$ cat src/rtl/accel_spi_reader.sv
// SPI master for a 3-axis accelerometer: puts the sensor in measure mode once, then
// reads six data bytes every SAMPLE_PERIOD cycles and publishes 12-bit X/Y/Z samples.
module accel_spi_reader #(
    parameter int         CLK_DIV       = 25,
    parameter int         SAMPLE_PERIOD = 50000,
    parameter logic [5:0] DATA_ADDR     = 6'h32
) (
    input  logic        c50m,
    input  logic        reset,
    output logic        spi_cs_n,
    output logic        spi_sclk,
    output logic        spi_mosi,
    input  logic        spi_miso,
    output logic [11:0] AccelX,
    output logic [11:0] AccelY,
    output logic [11:0] AccelZ,
    output logic        IMUDataReady
);
    localparam int DW = (CLK_DIV > 1) ? $clog2(CLK_DIV) : 1;
    localparam int TW = $clog2(SAMPLE_PERIOD);
    localparam logic [DW-1:0] DIV_LAST     = DW'(CLK_DIV - 1);
    localparam logic [TW-1:0] TIMER_RELOAD = TW'(SAMPLE_PERIOD - 1);
    localparam logic [55:0]   INIT_FRAME   = {8'h2D, 8'h08, 40'd0};
    localparam logic [55:0]   READ_FRAME   = {2'b11, DATA_ADDR, 48'd0};
    localparam logic [6:0]    INIT_HALVES  = 7'd32;
    localparam logic [6:0]    READ_HALVES  = 7'd112;

    typedef enum logic [1:0] {INIT, WAIT, READ, UPDATE} state_t;

    state_t        state_q, state_d;
    logic [DW-1:0] div_q, div_d;
    logic [6:0]    half_q, half_d;
    logic          active_q, active_d;
    logic [55:0]   shift_q, shift_d;
    logic [6:0]    rx_byte_q, rx_byte_d;
    logic [7:0]    x0_q, x0_d, y0_q, y0_d, z0_q, z0_d;
    logic [3:0]    x1_q, x1_d, y1_q, y1_d, z1_q, z1_d;
    logic          cs_n_q, cs_n_d, sclk_q, sclk_d, mosi_q, mosi_d;
    logic [TW-1:0] timer_q, timer_d;
    logic [1:0]    upd_q, upd_d;
    logic [11:0]   ax_q, ax_d, ay_q, ay_d, az_q, az_d;
    logic          rdy_q, rdy_d;
    logic [6:0]    last_half;
    logic [7:0]    new_byte;

    assign last_half = (state_q == INIT) ? INIT_HALVES : READ_HALVES;
    assign new_byte  = {rx_byte_q, spi_miso};

    always_comb begin
        state_d   = state_q;
        div_d     = div_q;
        half_d    = half_q;
        active_d  = active_q;
        shift_d   = shift_q;
        rx_byte_d = rx_byte_q;
        x0_d = x0_q; y0_d = y0_q; z0_d = z0_q;
        x1_d = x1_q; y1_d = y1_q; z1_d = z1_q;
        cs_n_d    = cs_n_q;
        sclk_d    = sclk_q;
        mosi_d    = mosi_q;
        timer_d   = (timer_q != '0) ? timer_q - TW'(1) : '0;
        upd_d     = upd_q;
        ax_d = ax_q; ay_d = ay_q; az_d = az_q;
        rdy_d     = rdy_q;

        if (active_q) begin
            div_d = div_q + DW'(1);
            if (div_q == DIV_LAST) begin
                div_d  = '0;
                half_d = half_q + 7'd1;
                if (half_q == last_half) begin
                    active_d = 1'b0;
                    cs_n_d   = 1'b1;
                    mosi_d   = 1'b0;
                    if (state_q == INIT) begin
                        state_d = WAIT;
                        timer_d = TIMER_RELOAD;
                    end else begin
                        state_d = UPDATE;
                        upd_d   = 2'd0;
                    end
                end else if (!half_q[0]) begin
                    sclk_d  = 1'b0;
                    mosi_d  = shift_q[55];
                    shift_d = {shift_q[54:0], 1'b0};
                end else begin
                    // Rising edge: the only point where spi_miso is looked at.
                    sclk_d    = 1'b1;
                    rx_byte_d = new_byte[6:0];
                    if (state_q == READ && half_q[3:1] == 3'd7) begin
                        case (half_q[6:4])
                            3'd1:    x0_d = new_byte;
                            3'd2:    x1_d = new_byte[3:0];
                            3'd3:    y0_d = new_byte;
                            3'd4:    y1_d = new_byte[3:0];
                            3'd5:    z0_d = new_byte;
                            3'd6:    z1_d = new_byte[3:0];
                            default: ;
                        endcase
                    end
                end
            end
        end else begin
            case (state_q)
                INIT: begin
                    cs_n_d   = 1'b0;
                    active_d = 1'b1;
                    div_d    = '0;
                    half_d   = '0;
                    shift_d  = INIT_FRAME;
                end
                WAIT: begin
                    if (timer_q == '0) begin
                        state_d  = READ;
                        cs_n_d   = 1'b0;
                        active_d = 1'b1;
                        div_d    = '0;
                        half_d   = '0;
                        shift_d  = READ_FRAME;
                        timer_d  = TIMER_RELOAD;
                    end
                end
                UPDATE: begin
                    // Outputs load together, strobe follows one cycle later for two cycles.
                    upd_d = upd_q + 2'd1;
                    case (upd_q)
                        2'd0: begin
                            ax_d = {x1_q, x0_q};
                            ay_d = {y1_q, y0_q};
                            az_d = {z1_q, z0_q};
                        end
                        2'd1: rdy_d = 1'b1;
                        2'd3: begin
                            rdy_d   = 1'b0;
                            state_d = WAIT;
                        end
                        default: ;
                    endcase
                end
                default: ;
            endcase
        end
    end

    always_ff @(posedge c50m) begin
        assert (SAMPLE_PERIOD > 120 * CLK_DIV)
            else $error("accel_spi_reader: SAMPLE_PERIOD must exceed 120*CLK_DIV");
        if (reset) begin
            state_q   <= INIT;
            div_q     <= '0;
            half_q    <= '0;
            active_q  <= 1'b0;
            shift_q   <= '0;
            rx_byte_q <= '0;
            x0_q <= '0; y0_q <= '0; z0_q <= '0;
            x1_q <= '0; y1_q <= '0; z1_q <= '0;
            cs_n_q    <= 1'b1;
            sclk_q    <= 1'b1;
            mosi_q    <= 1'b0;
            timer_q   <= '0;
            upd_q     <= '0;
            ax_q <= '0; ay_q <= '0; az_q <= '0;
            rdy_q     <= 1'b0;
        end else begin
            state_q   <= state_d;
            div_q     <= div_d;
            half_q    <= half_d;
            active_q  <= active_d;
            shift_q   <= shift_d;
            rx_byte_q <= rx_byte_d;
            x0_q <= x0_d; y0_q <= y0_d; z0_q <= z0_d;
            x1_q <= x1_d; y1_q <= y1_d; z1_q <= z1_d;
            cs_n_q    <= cs_n_d;
            sclk_q    <= sclk_d;
            mosi_q    <= mosi_d;
            timer_q   <= timer_d;
            upd_q     <= upd_d;
            ax_q <= ax_d; ay_q <= ay_d; az_q <= az_d;
            rdy_q     <= rdy_d;
        end
    end

    assign spi_cs_n     = cs_n_q;
    assign spi_sclk     = sclk_q;
    assign spi_mosi     = mosi_q;
    assign AccelX       = ax_q;
    assign AccelY       = ay_q;
    assign AccelZ       = az_q;
    assign IMUDataReady = rdy_q;
endmodule

$ cat config.mk
export PLATFORM = ihp-sg13g2
export DESIGN_NAME = accel_spi_reader
export DESIGN_NICKNAME = d
export VERILOG_FILES = /design/src/rtl/accel_spi_reader.sv
export SDC_FILE = /design/constraint.sdc
export NUM_CORES = 1
export LEC_CHECK = 0
export ABC_CLOCK_PERIOD_IN_PS = 1600
export BUFFER_PORTS_ARGS = -buffer_cell sg13g2_buf_1
export CORE_AREA = 20 20 159 162
export CTS_BUF_LIST = sg13g2_buf_2
export DETAILED_ROUTE_END_ITERATION = 10
export DIE_AREA = 0 0 179 182
export PLACE_DENSITY = 0.81
export SLEW_MARGIN = 10
export SYNTH_ARGS = -nofsm -noshare
export SYNTH_HDL_FRONTEND = slang
export SYNTH_SLANG_ARGS = --single-unit
$ cat constraint.sdc
create_clock -name c50m -period 1.6 [get_ports c50m]
set_input_delay 0.08 -clock c50m [delete_from_list [all_inputs] [get_ports c50m]]
set_output_delay 0.08 -clock c50m [all_outputs]
set_load 0.02 [all_outputs]
==> flow_summary.yaml, run 1 <==
run_status:
  run_status: "complete, but fails checks"
  violations: "fanout limit"
timing:
  timing.final.crit_share_pct: 92.2
  tightest_slew_ps: 349
  finalHoldViolations: 0
  rsz0062_at_grt: "false"
  min_period_ps: 1480
  max_freq_mhz: 678
  fin_setup_tns_ps: 0
  drv_fanout: 1
  drv_slew: 0
  slew-limit-headroom_pct: 86.1
  finalWorstSetupSlack_ps: 124
  setup_violations: 0
  fin_skew_ps: 18.5
clock_tree:
  clk_pin_slew_ps: 50
  clk_path_buf_depth: 3
  clk_latency_ps: 420
  cts_buffers: 49
  htreeDepth: 5
  cts_tree: "done"
  clock_tree.root_cell: "buf_2"
  cts-resized-gates: 0
  clock_sink_count: 129
grt:
  antenna_found_initial: 0
  grt_use_total_pct: 8.01
  grt_max_degree: 17
  grt_pass1_wl_um: 31000
  grt_pass1_vias: 5073
  grt-ovfl-total: 0
detailed_routing:
  metal2Wirelength_um: 10400
  vias_per_cell: 5.61
  post-route-drc-count: 0
  vias: 4987
  routed_wl_um: 19100
  drt-initial-drc-count: 175
  dr_wl_metal4_um: 536
  drtPass1Iterations: 4
  wl_metal3_um: 8220
  antenna_left: 0
  wl_per_cell_um: 21.5
power_and_ir_drop:
  power_leakage_uw: 0.421
  p_per_area_mw_per_mm2: 527
  sequentialPowerShare_pct: 68.4
  switching_share_pct: 19.7
  clockPowerShare_pct: 20.3
  intPower_uw: 5480
  power_uw: 6830
  p_switching_uw: 1340
  p_comb_share_pct: 11.3
  vdd_drop_max_uv: 15300
synthesis:
  synth_cells: 670
  ys_seq_area_share_pct: 55.9
  ys_seq_elements: 129
  syn_area_per_cell_sq_um: 16.9
  yosysMostFrequentCell: "nand2_1"
  synth.distinct_cells: 35
  synthFlopType: "dfrbpq_1"
  synth_warnings: 1
  synth.area.top_cells: "dfrbpq_1 56%, nand2_1 9.4%, a21oi_1 7.6%"
  synth.top_cell.area_share_pct: 55.9
  syn_area_sq_mm: 0.0113
  synth_common_cells: "147 x nand2_1, 129 x dfrbpq_1, 95 x a21oi_1, 43 x buf_1"
  yosys.area.top_type: "dfrbpq_1"
critical_path:
  critPathCaptureType: "flop"
  startpoint_type: "flop"
  max_stage_delay_ps: 260
  crit_path_frequent_cell: "and4_1"
  cp_slowest_cell: "dfrbpq_1"
  worstPathRequired_ps: 1880
  arrival_ps: 1760
  cp_max_fo: 8
  crit_start: "half_q[1]"
  path_class: "reg -> reg"
  r2r-start: "half_q[1]"
  crit_chain: "and4_1 > and4_1 > nand4_1 > buf_1 > mux2_1 > and2_1"
place:
  dpl_worst_slack_ps: 116
  gp_congestion: 0.473
  dp_hpwl_um: 14400
  io_buffers: 42
floorplan:
  dieHeight_um: 182
  io_pins: 43
  fp.dieArea_sq_mm: 0.0326
  nWellTaps: 0
  core_sq_mm: 0.0189
  die_x_um: 179
  start_util_pct: 59.9
  core.rowCount: 36
layout:
  diodes: 0
  area_growth_pct: 14.5
  final_layout_size_suffix_gt1_share_pct: 7.20
  fillerInstances: 917
  finalNetCount: 893
flow_run:
  cap_viol_max_count: 0
worst_hold_path:
  hp-class: "reg -> reg"
  worstHoldStart: "z0_q[5]"
[layout by cell type, fill, tap and decap left out, types with 20 or more instances in the layout]
master,netlist,routed
dfrbpq_1,129,129
a21oi_1,95,95
o21ai_1,26,26
mux2_1,24,24
nand3_1,20,20
buf_1,43,92
buf_2,7,55
nor2b_1,26,26
tiehi,1,129
nor2_1,26,26
nand2_1,147,147
[power groups by stage]
stage	clock network (uW)	registers [uW]	logic, uW
6_report	1390	4670	768
3_3_place_gp	0	4720	704
5_1_grt	1540	4670	860
3_5_place_dp	0	4730	727
2_1_floorplan	0	4690	625
4_1_cts	1390	4670	735
[per-stage QoR]
stage	hold WS (ps)	cell area (sq um)	cells	utilization [%]
floorplan	186	12200	798	-
global placement	274	12400	834	65.8
detailed placement	282	12400	834	65.8
CTS	3.99	12900	885	68.3
global route	314	12900	889	68.6
finish	293	12900	889	68.6
[critical path: cells and delay by family (launching register included)]
kind | cells | cell delay, ps
simple gates | 4 | 690
flops | 1 | 260
mux | 1 | 180
buf+inv | 1 | 230
[final timing paths]
kind,end,slack [ps],depth (start not counted)
setup / recovery,z0_q[2],120,6
hold / removal,AccelZ[5],290,2
setup reg to reg,z0_q[2],120,6
hold reg to reg,AccelZ[5],290,2
[sequential cells by signal (all words and copies together) (netlist names), 7 cells and up]
name	flops
timer_q	16
z0_q	8
rx_byte_q	7
x0_q	8
AccelZ	12
half_q	7
AccelY	12
y0_q	8
AccelX	12
shift_q	13
[routing by layer]
layer   vias up  GRT usage, %  part of all wire (%)
Metal5        -             0                 0.021
Metal1     2659             -                     -
Metal2     2236          20.5                    54
Metal3       90          12.2                    43
Metal4        2         0.150                   2.8
[logic make-up (layout without fill, tap and decap cells)]
| kind of cell | after synthesis | count (layout) | share of synthesized area (%) |
|---|---|---|---|
| and+or+nand+nor | 292 | 292 | 21.9 |
| AOI/OAI and AO/OA | 137 | 137 | 11.6 |
| DFF | 129 | 129 | 55.9 |
| buffers and inverters | 78 | 169 | 5.57 |
| muxes | 24 | 24 | 3.85 |
| xor gates and xnor gates | 9 | 9 | 1.16 |
| other | 1 | 129 | 0.0642 |
[layout make-up]
class,count,area [sq um],share of cell area [%]
clock buffers,49,445,3.43
clock inverters,1,5.44,0.0421
flip-flops and latches,129,6320,48.8
repair buffers,102,793,6.13
tie cells,129,936,7.23
multi-input cells,462,4350,33.6
inverters,17,94.3,0.729
[what timing repair did]
action                                 CTS  global route
endpoints found under the hold margin    4             4
setup buffers                            0             3
setup endpoints to repair                0            10
hold buffers                             1             1
Power figures use the tool's default switching activity.
==> run 2: changes to the inputs <==
Settings changed: CORE_AREA 20 20 159 162 to 20 20 180 143, DIE_AREA 0 0 179 182 to 0 0 200 163.
==> run 2 against run 1 <==
Against the previous run: the flow still finishes with violations (fanout limit); clock skew increased by 12 ps; sequential share of layout area up 0.12 points; global-route usage increased by 0.40 points; fmax is 4.1% lower; power about the same; worst hold slack better by 1.9 ps; cell count down 0.34%; largest cell class unchanged.
==> flow_summary.yaml, run 2 (synthesis gave the netlist of run 1 again) <==
run_status:
  run_status: "complete, but fails checks"
  violations: "fanout limit"
place:
  dp_hpwl_um: 15200
  io_buffers: 42
  gp_congestion: 0.474
layout:
  area_growth_pct: 14.2
  final_layout_size_suffix_gt1_share_pct: 6.88
  final_common_cell: "nand2_1"
  largest_register_ffs: 16
  final_cell_mix: "147 x nand2_1, 129 x dfrbpq_1, 129 x tiehi, 95 x a21oi_1, 92 x buf_1"
  reg.largest.list: "timer_q x16, shift_q x13"
  largest_register: "timer_q"
  fillerInstances: 931
  diodes: 0
  finalNetCount: 890
detailed_routing:
  vias: 5100
  drt-initial-drc-count: 233
  routed_wl_um: 20000
  vias_per_cell: 5.76
  post-route-drc-count: 0
  drtPass1Iterations: 4
  antenna_left: 0
  wl_per_cell_um: 22.5
clock_tree:
  cts_buffers: 49
  cts_tree: "done"
  clk_pin_slew_ps: 60
  clk_path_buf_depth: 3
  clk_latency_ps: 430
  clock_sink_count: 129
  clock_tree.root_cell: "buf_2"
  htreeDepth: 5
floorplan:
  core.rowCount: 31
  dieHeight_um: 163
  fp.dieArea_sq_mm: 0.0326
  core_sq_mm: 0.0187
  nWellTaps: 0
  start_util_pct: 60.4
  io_pins: 43
  die_x_um: 200
timing:
  max_freq_mhz: 650
  drv_slew: 0
  timing.final.crit_share_pct: 96.2
  hold_slack_ps: 294
  setup_violations: 0
  slew-limit-headroom_pct: 83.6
  min_period_ps: 1540
  fin_skew_ps: 30.7
  finalHoldViolations: 0
  drv_fanout: 1
  rsz0062_at_grt: "false"
  fin_setup_tns_ps: 0
  tightest_slew_ps: 410
power_and_ir_drop:
  power_leakage_uw: 0.410
  p_per_area_mw_per_mm2: 529
  vdd_drop_max_uv: 13500
critical_path:
  worstPathRequired_ps: 1890
  path_class: "reg -> reg"
  startpoint_type: "flop"
  r2r_setup_slack_ps: 60
  worst-path-buf-inv: 0
  cp_slowest_cell: "nor4_2"
  cp_top_family: "simple AND/OR/NAND/NOR gates"
  arrival_ps: 1830
  max_stage_delay_ps: 400
  cp_max_fo: 8
  crit_chain: "nor2_1 > nand4_1 > nor4_2 > nand2_1 > a21oi_1"
  critPathCaptureType: "flop"
grt:
  antenna_found_initial: 0
  grt_pass1_vias: 5235
  grt_max_degree: 17
  grt_pass1_wl_um: 32100
  grt-ovfl-total: 0
  grt_use_total_pct: 8.40
flow_run:
  cap_viol_max_count: 0
worst_hold_path:
  hp-class: "reg -> reg"
run 2: changes by cell type in the layout (fill, tap and decap cells not counted):
cell and change:
buf_2 -2, buf_4 -1
run 2: worst min-delay path, stage by stage, from the launching register on:
cell and delay (ps):
dfrbpq_1 180, nand3_1 40, o21ai_1 40
run 2: cell type report:
cell class / count / area [sq um] / area share [%]
flip-flops and latches: 129 / 6320 / 49.0
clock inverters: 1 / 5.44 / 0.0422
repair buffers: 99 / 760 / 5.89
multi-input cells: 462 / 4350 / 33.7
tie cells: 129 / 936 / 7.25
clock buffers: 49 / 445 / 3.44
inverters: 17 / 94.3 / 0.731
run 2: worst paths after layout:
path / startpoint / end / cells after the start
worst max-delay path: div_q[0] / y0_q[4] / 5
worst min-delay path: shift_q[45] / shift_q[46] / 2
worst max register to register: div_q[0] / y0_q[4] / 5
worst min register to register: shift_q[45] / shift_q[46] / 2
run 2: layer usage:
metal   track usage (%)  share of wire, %  wire, um  up-vias
Metal5                0              0.23        45        -
Metal4           0.0549               2.9       576        4
Metal3             14.0                46      9090      106
Metal2             20.2                51     10200     2346
Metal1                -                 -         -     2644
run 2: per-stage QoR:
stage | power, uW | instance area [sq um] | utilization, % | setup slack, ps | cells
final | 6830 | 12900 | 68.9 | 60.5 | 886
after global routing | 7070 | 12900 | 68.9 | 0.864 | 886
after CTS | 6810 | 12900 | 68.8 | 84.6 | 885
after detailed placement | 5470 | 12400 | 66.2 | 114 | 833
after global placement | 5430 | 12400 | 66.2 | 147 | 833
after floorplan | 5320 | 12200 | - | 247 | 798
run 2: power breakdown:
group          switching, uW  internal, uW
Sequential               103          4570
Clock                    793           601
Combinational            459           306
run 2: repair_timing:
item | CTS | global route
gates resized for setup | 0 | 0
hold buffers | 2 | 0
endpoints found under the hold margin | 6 | 0
setup buffers | 0 | 1
endpoints found under the setup margin | 0 | 5
==> run 3: changes to the inputs <==
Settings changed: SETUP_SLACK_MARGIN from default to 0.5.
==> run 3 against run 2 <==
Against the previous run: the flow still finishes with violations (fanout limit); cell count increased by 9.9%; count of clock-buffer cells in the layout grew 1; clock skew shrank 1.2 ps; critical path type unchanged; largest cell class unchanged.
==> flow_summary.yaml, run 3 (synthesis gave the netlist of run 1 again) <==
timing:
  rsz0062_at_grt: "true"
  drv_fanout: 1
  finalHoldViolations: 0
  timing.final.crit_share_pct: 91.8
  drv_slew: 0
  tightest_slew_ps: 344
  slew-limit-headroom_pct: 86.3
  setup_violations: 0
  hold_slack_ps: 93.0
  fin_skew_ps: 29.5
  fin_setup_tns_ps: 0
  min_period_ps: 1470
  max_freq_mhz: 681
power_and_ir_drop:
  clockPowerShare_pct: 20.1
  p_per_area_mw_per_mm2: 487
  power_uw: 7390
  power_leakage_uw: 0.350
  switching_share_pct: 22.2
  p_comb_share_pct: 16.4
  vdd_drop_max_uv: 7210
  sequentialPowerShare_pct: 63.5
  p_switching_uw: 1640
  intPower_uw: 5750
floorplan:
  fp.dieArea_sq_mm: 0.0326
  dieHeight_um: 163
  core_sq_mm: 0.0187
  io_pins: 43
  die_x_um: 200
  nWellTaps: 0
  core.rowCount: 31
  start_util_pct: 60.4
detailed_routing:
  antenna_left: 0
  drtPass1Iterations: 4
  vias_per_cell: 6.28
  post-route-drc-count: 0
  vias: 6121
  routed_wl_um: 28000
  drt-initial-drc-count: 537
  wl_per_cell_um: 28.7
critical_path:
  r2r_setup_slack_ps: 130
  crit_chain: "nor4_2 > nand4_1 > buf_2 > a221oi_1 > buf_2 > buf_2 > and3_1 > nor3_1"
  crit_start: "timer_q[1]"
  cp_max_fo: 5
  cp_top_family: "simple AND/OR/NAND/NOR gates"
  cp.depth: 8
  arrival_ps: 1750
  critPathCaptureType: "flop"
  worstPathRequired_ps: 1880
  cp_slowest_cell: "dfrbpq_2"
  max_stage_delay_ps: 200
  r2r_end: "half_q[5]"
  r2r-start: "timer_q[1]"
  crit_path_frequent_cell: "buf_2"
  path_class: "reg -> reg"
  endpoint: "half_q[5]"
  worst-path-buf-inv: 3
  startpoint_type: "flop"
  rr_worst_depth: 8
clock_tree:
  clk_pin_slew_ps: 70
  clock_sink_count: 129
  cts_tree: "done"
  htreeDepth: 5
  clock_tree.root_cell: "buf_2"
  clk_latency_ps: 430
  cts_buffers: 49
  clk_path_buf_depth: 3
place:
  dp_hpwl_um: 15300
  io_buffers: 42
  gp_congestion: 0.474
layout:
  final_layout_size_suffix_gt1_share_pct: 33.0
  area_growth_pct: 34.1
  final_cell_mix: "129 x tiehi, 121 x buf_1, 106 x dfrbpq_1, 91 x nand2_2, 75 x buf_2"
  largest_register_ffs: 16
  diodes: 0
  final_common_cell: "tiehi"
  largest_register: "timer_q"
  reg.largest.list: "timer_q x16, shift_q x13"
  finalNetCount: 977
grt:
  grt-ovfl-total: 0
  grt_use_total_pct: 9.58
  antenna_found_initial: 0
  grt_pass1_vias: 5553
  grt_pass1_wl_um: 36300
  grt_max_degree: 17
flow_run:
  cap_viol_max_count: 0
run_status:
  run_status: "complete, but fails checks"
  violations: "fanout limit"
worst_hold_path:
  hp-class: "in -> reg"
## run 3: changes by cell type in the layout (fill, tap and decap cells not counted), moves of 6 or more
cell,previous run,this run
a21oi_1,95,34
buf_8,1,24
dfrbpq_1,129,106
a21oi_2,0,61
buf_1,92,121
buf_4,0,6
dfrbpq_2,0,23
nand2_2,0,91
buf_2,53,75
buf_16,0,9
nand2_1,147,56
## run 3: area by class of cell
class                           count  area (sq um)
Multi-Input combinational cell    462          5120
Clock inverter                      1          5.44
Inverter                           17          98.0
Timing Repair Buffer              186          2180
Clock buffer                       50           454
Tie cell                          129           936
Sequential cell                   129          6360
Fill cell                         607          3570
## run 3: timing repair
| action | 4_1_cts | 5_1_grt |
|---|---|---|
| hold buffers | 1 | 0 |
| resized for setup | 132 | 145 |
| setup endpoints to repair | 128 | 128 |
| setup buffers | 50 | 36 |
| hold endpoints to repair | 4 | 0 |
| pin swaps | 37 | 79 |
| cloned | 0 | 0 |
## run 3: per-stage QoR
step                cell area [sq um]  util, %  setup slack [ps]  cells
floorplan                       12400        -               275    798
global placement                12500     66.6               164    836
detailed placement              12500     66.6              87.8    836
CTS                             14000     74.7               275    938
global route                    15200     80.9              60.7    974
finish                          15200     80.9               131    974
## run 3: worst min-delay path by stage
stage / start / end / slack, ps / depth (start not counted)
6_report: reset / x1_q[2] / 90 / 3
5_1_grt: reset / x1_q[2] / 30 / 3
4_1_cts: reset / x1_q[2] / 30 / 3
3_5_place_dp: y0_q[1] / AccelY[1] / 290 / 2
3_3_place_gp: shift_q[45] / shift_q[46] / 280 / 2
2_1_floorplan: spi_miso / x0_q[0] / 180 / 2
## run 3: layer usage
| layer | vias up | wire length, um | track usage (%) |
|---|---|---|---|
| Metal1 | 2839 | - | - |
| Metal2 | 2881 | 14600 | 24.6 |
| Metal3 | 393 | 10600 | 14.5 |
| Metal4 | 8 | 2760 | 0.412 |
| Metal5 | - | 34 | 0 |
## run 3: power by group through the flow
stage,combinational (uW),sequential [uW],clock [uW]
floorplan,674,4690,0
detailed placement,761,4730,0
global placement,727,4720,0
finish,1210,4690,1480
CTS,890,4670,1420
global route,1300,4700,1630
## run 3: tightest hold or removal path, delay by kind of cell
family | cells | cell delay, ps
buffers and inverters | 1 | 180
muxes | 1 | 120
and+or+nand+nor | 1 | 110
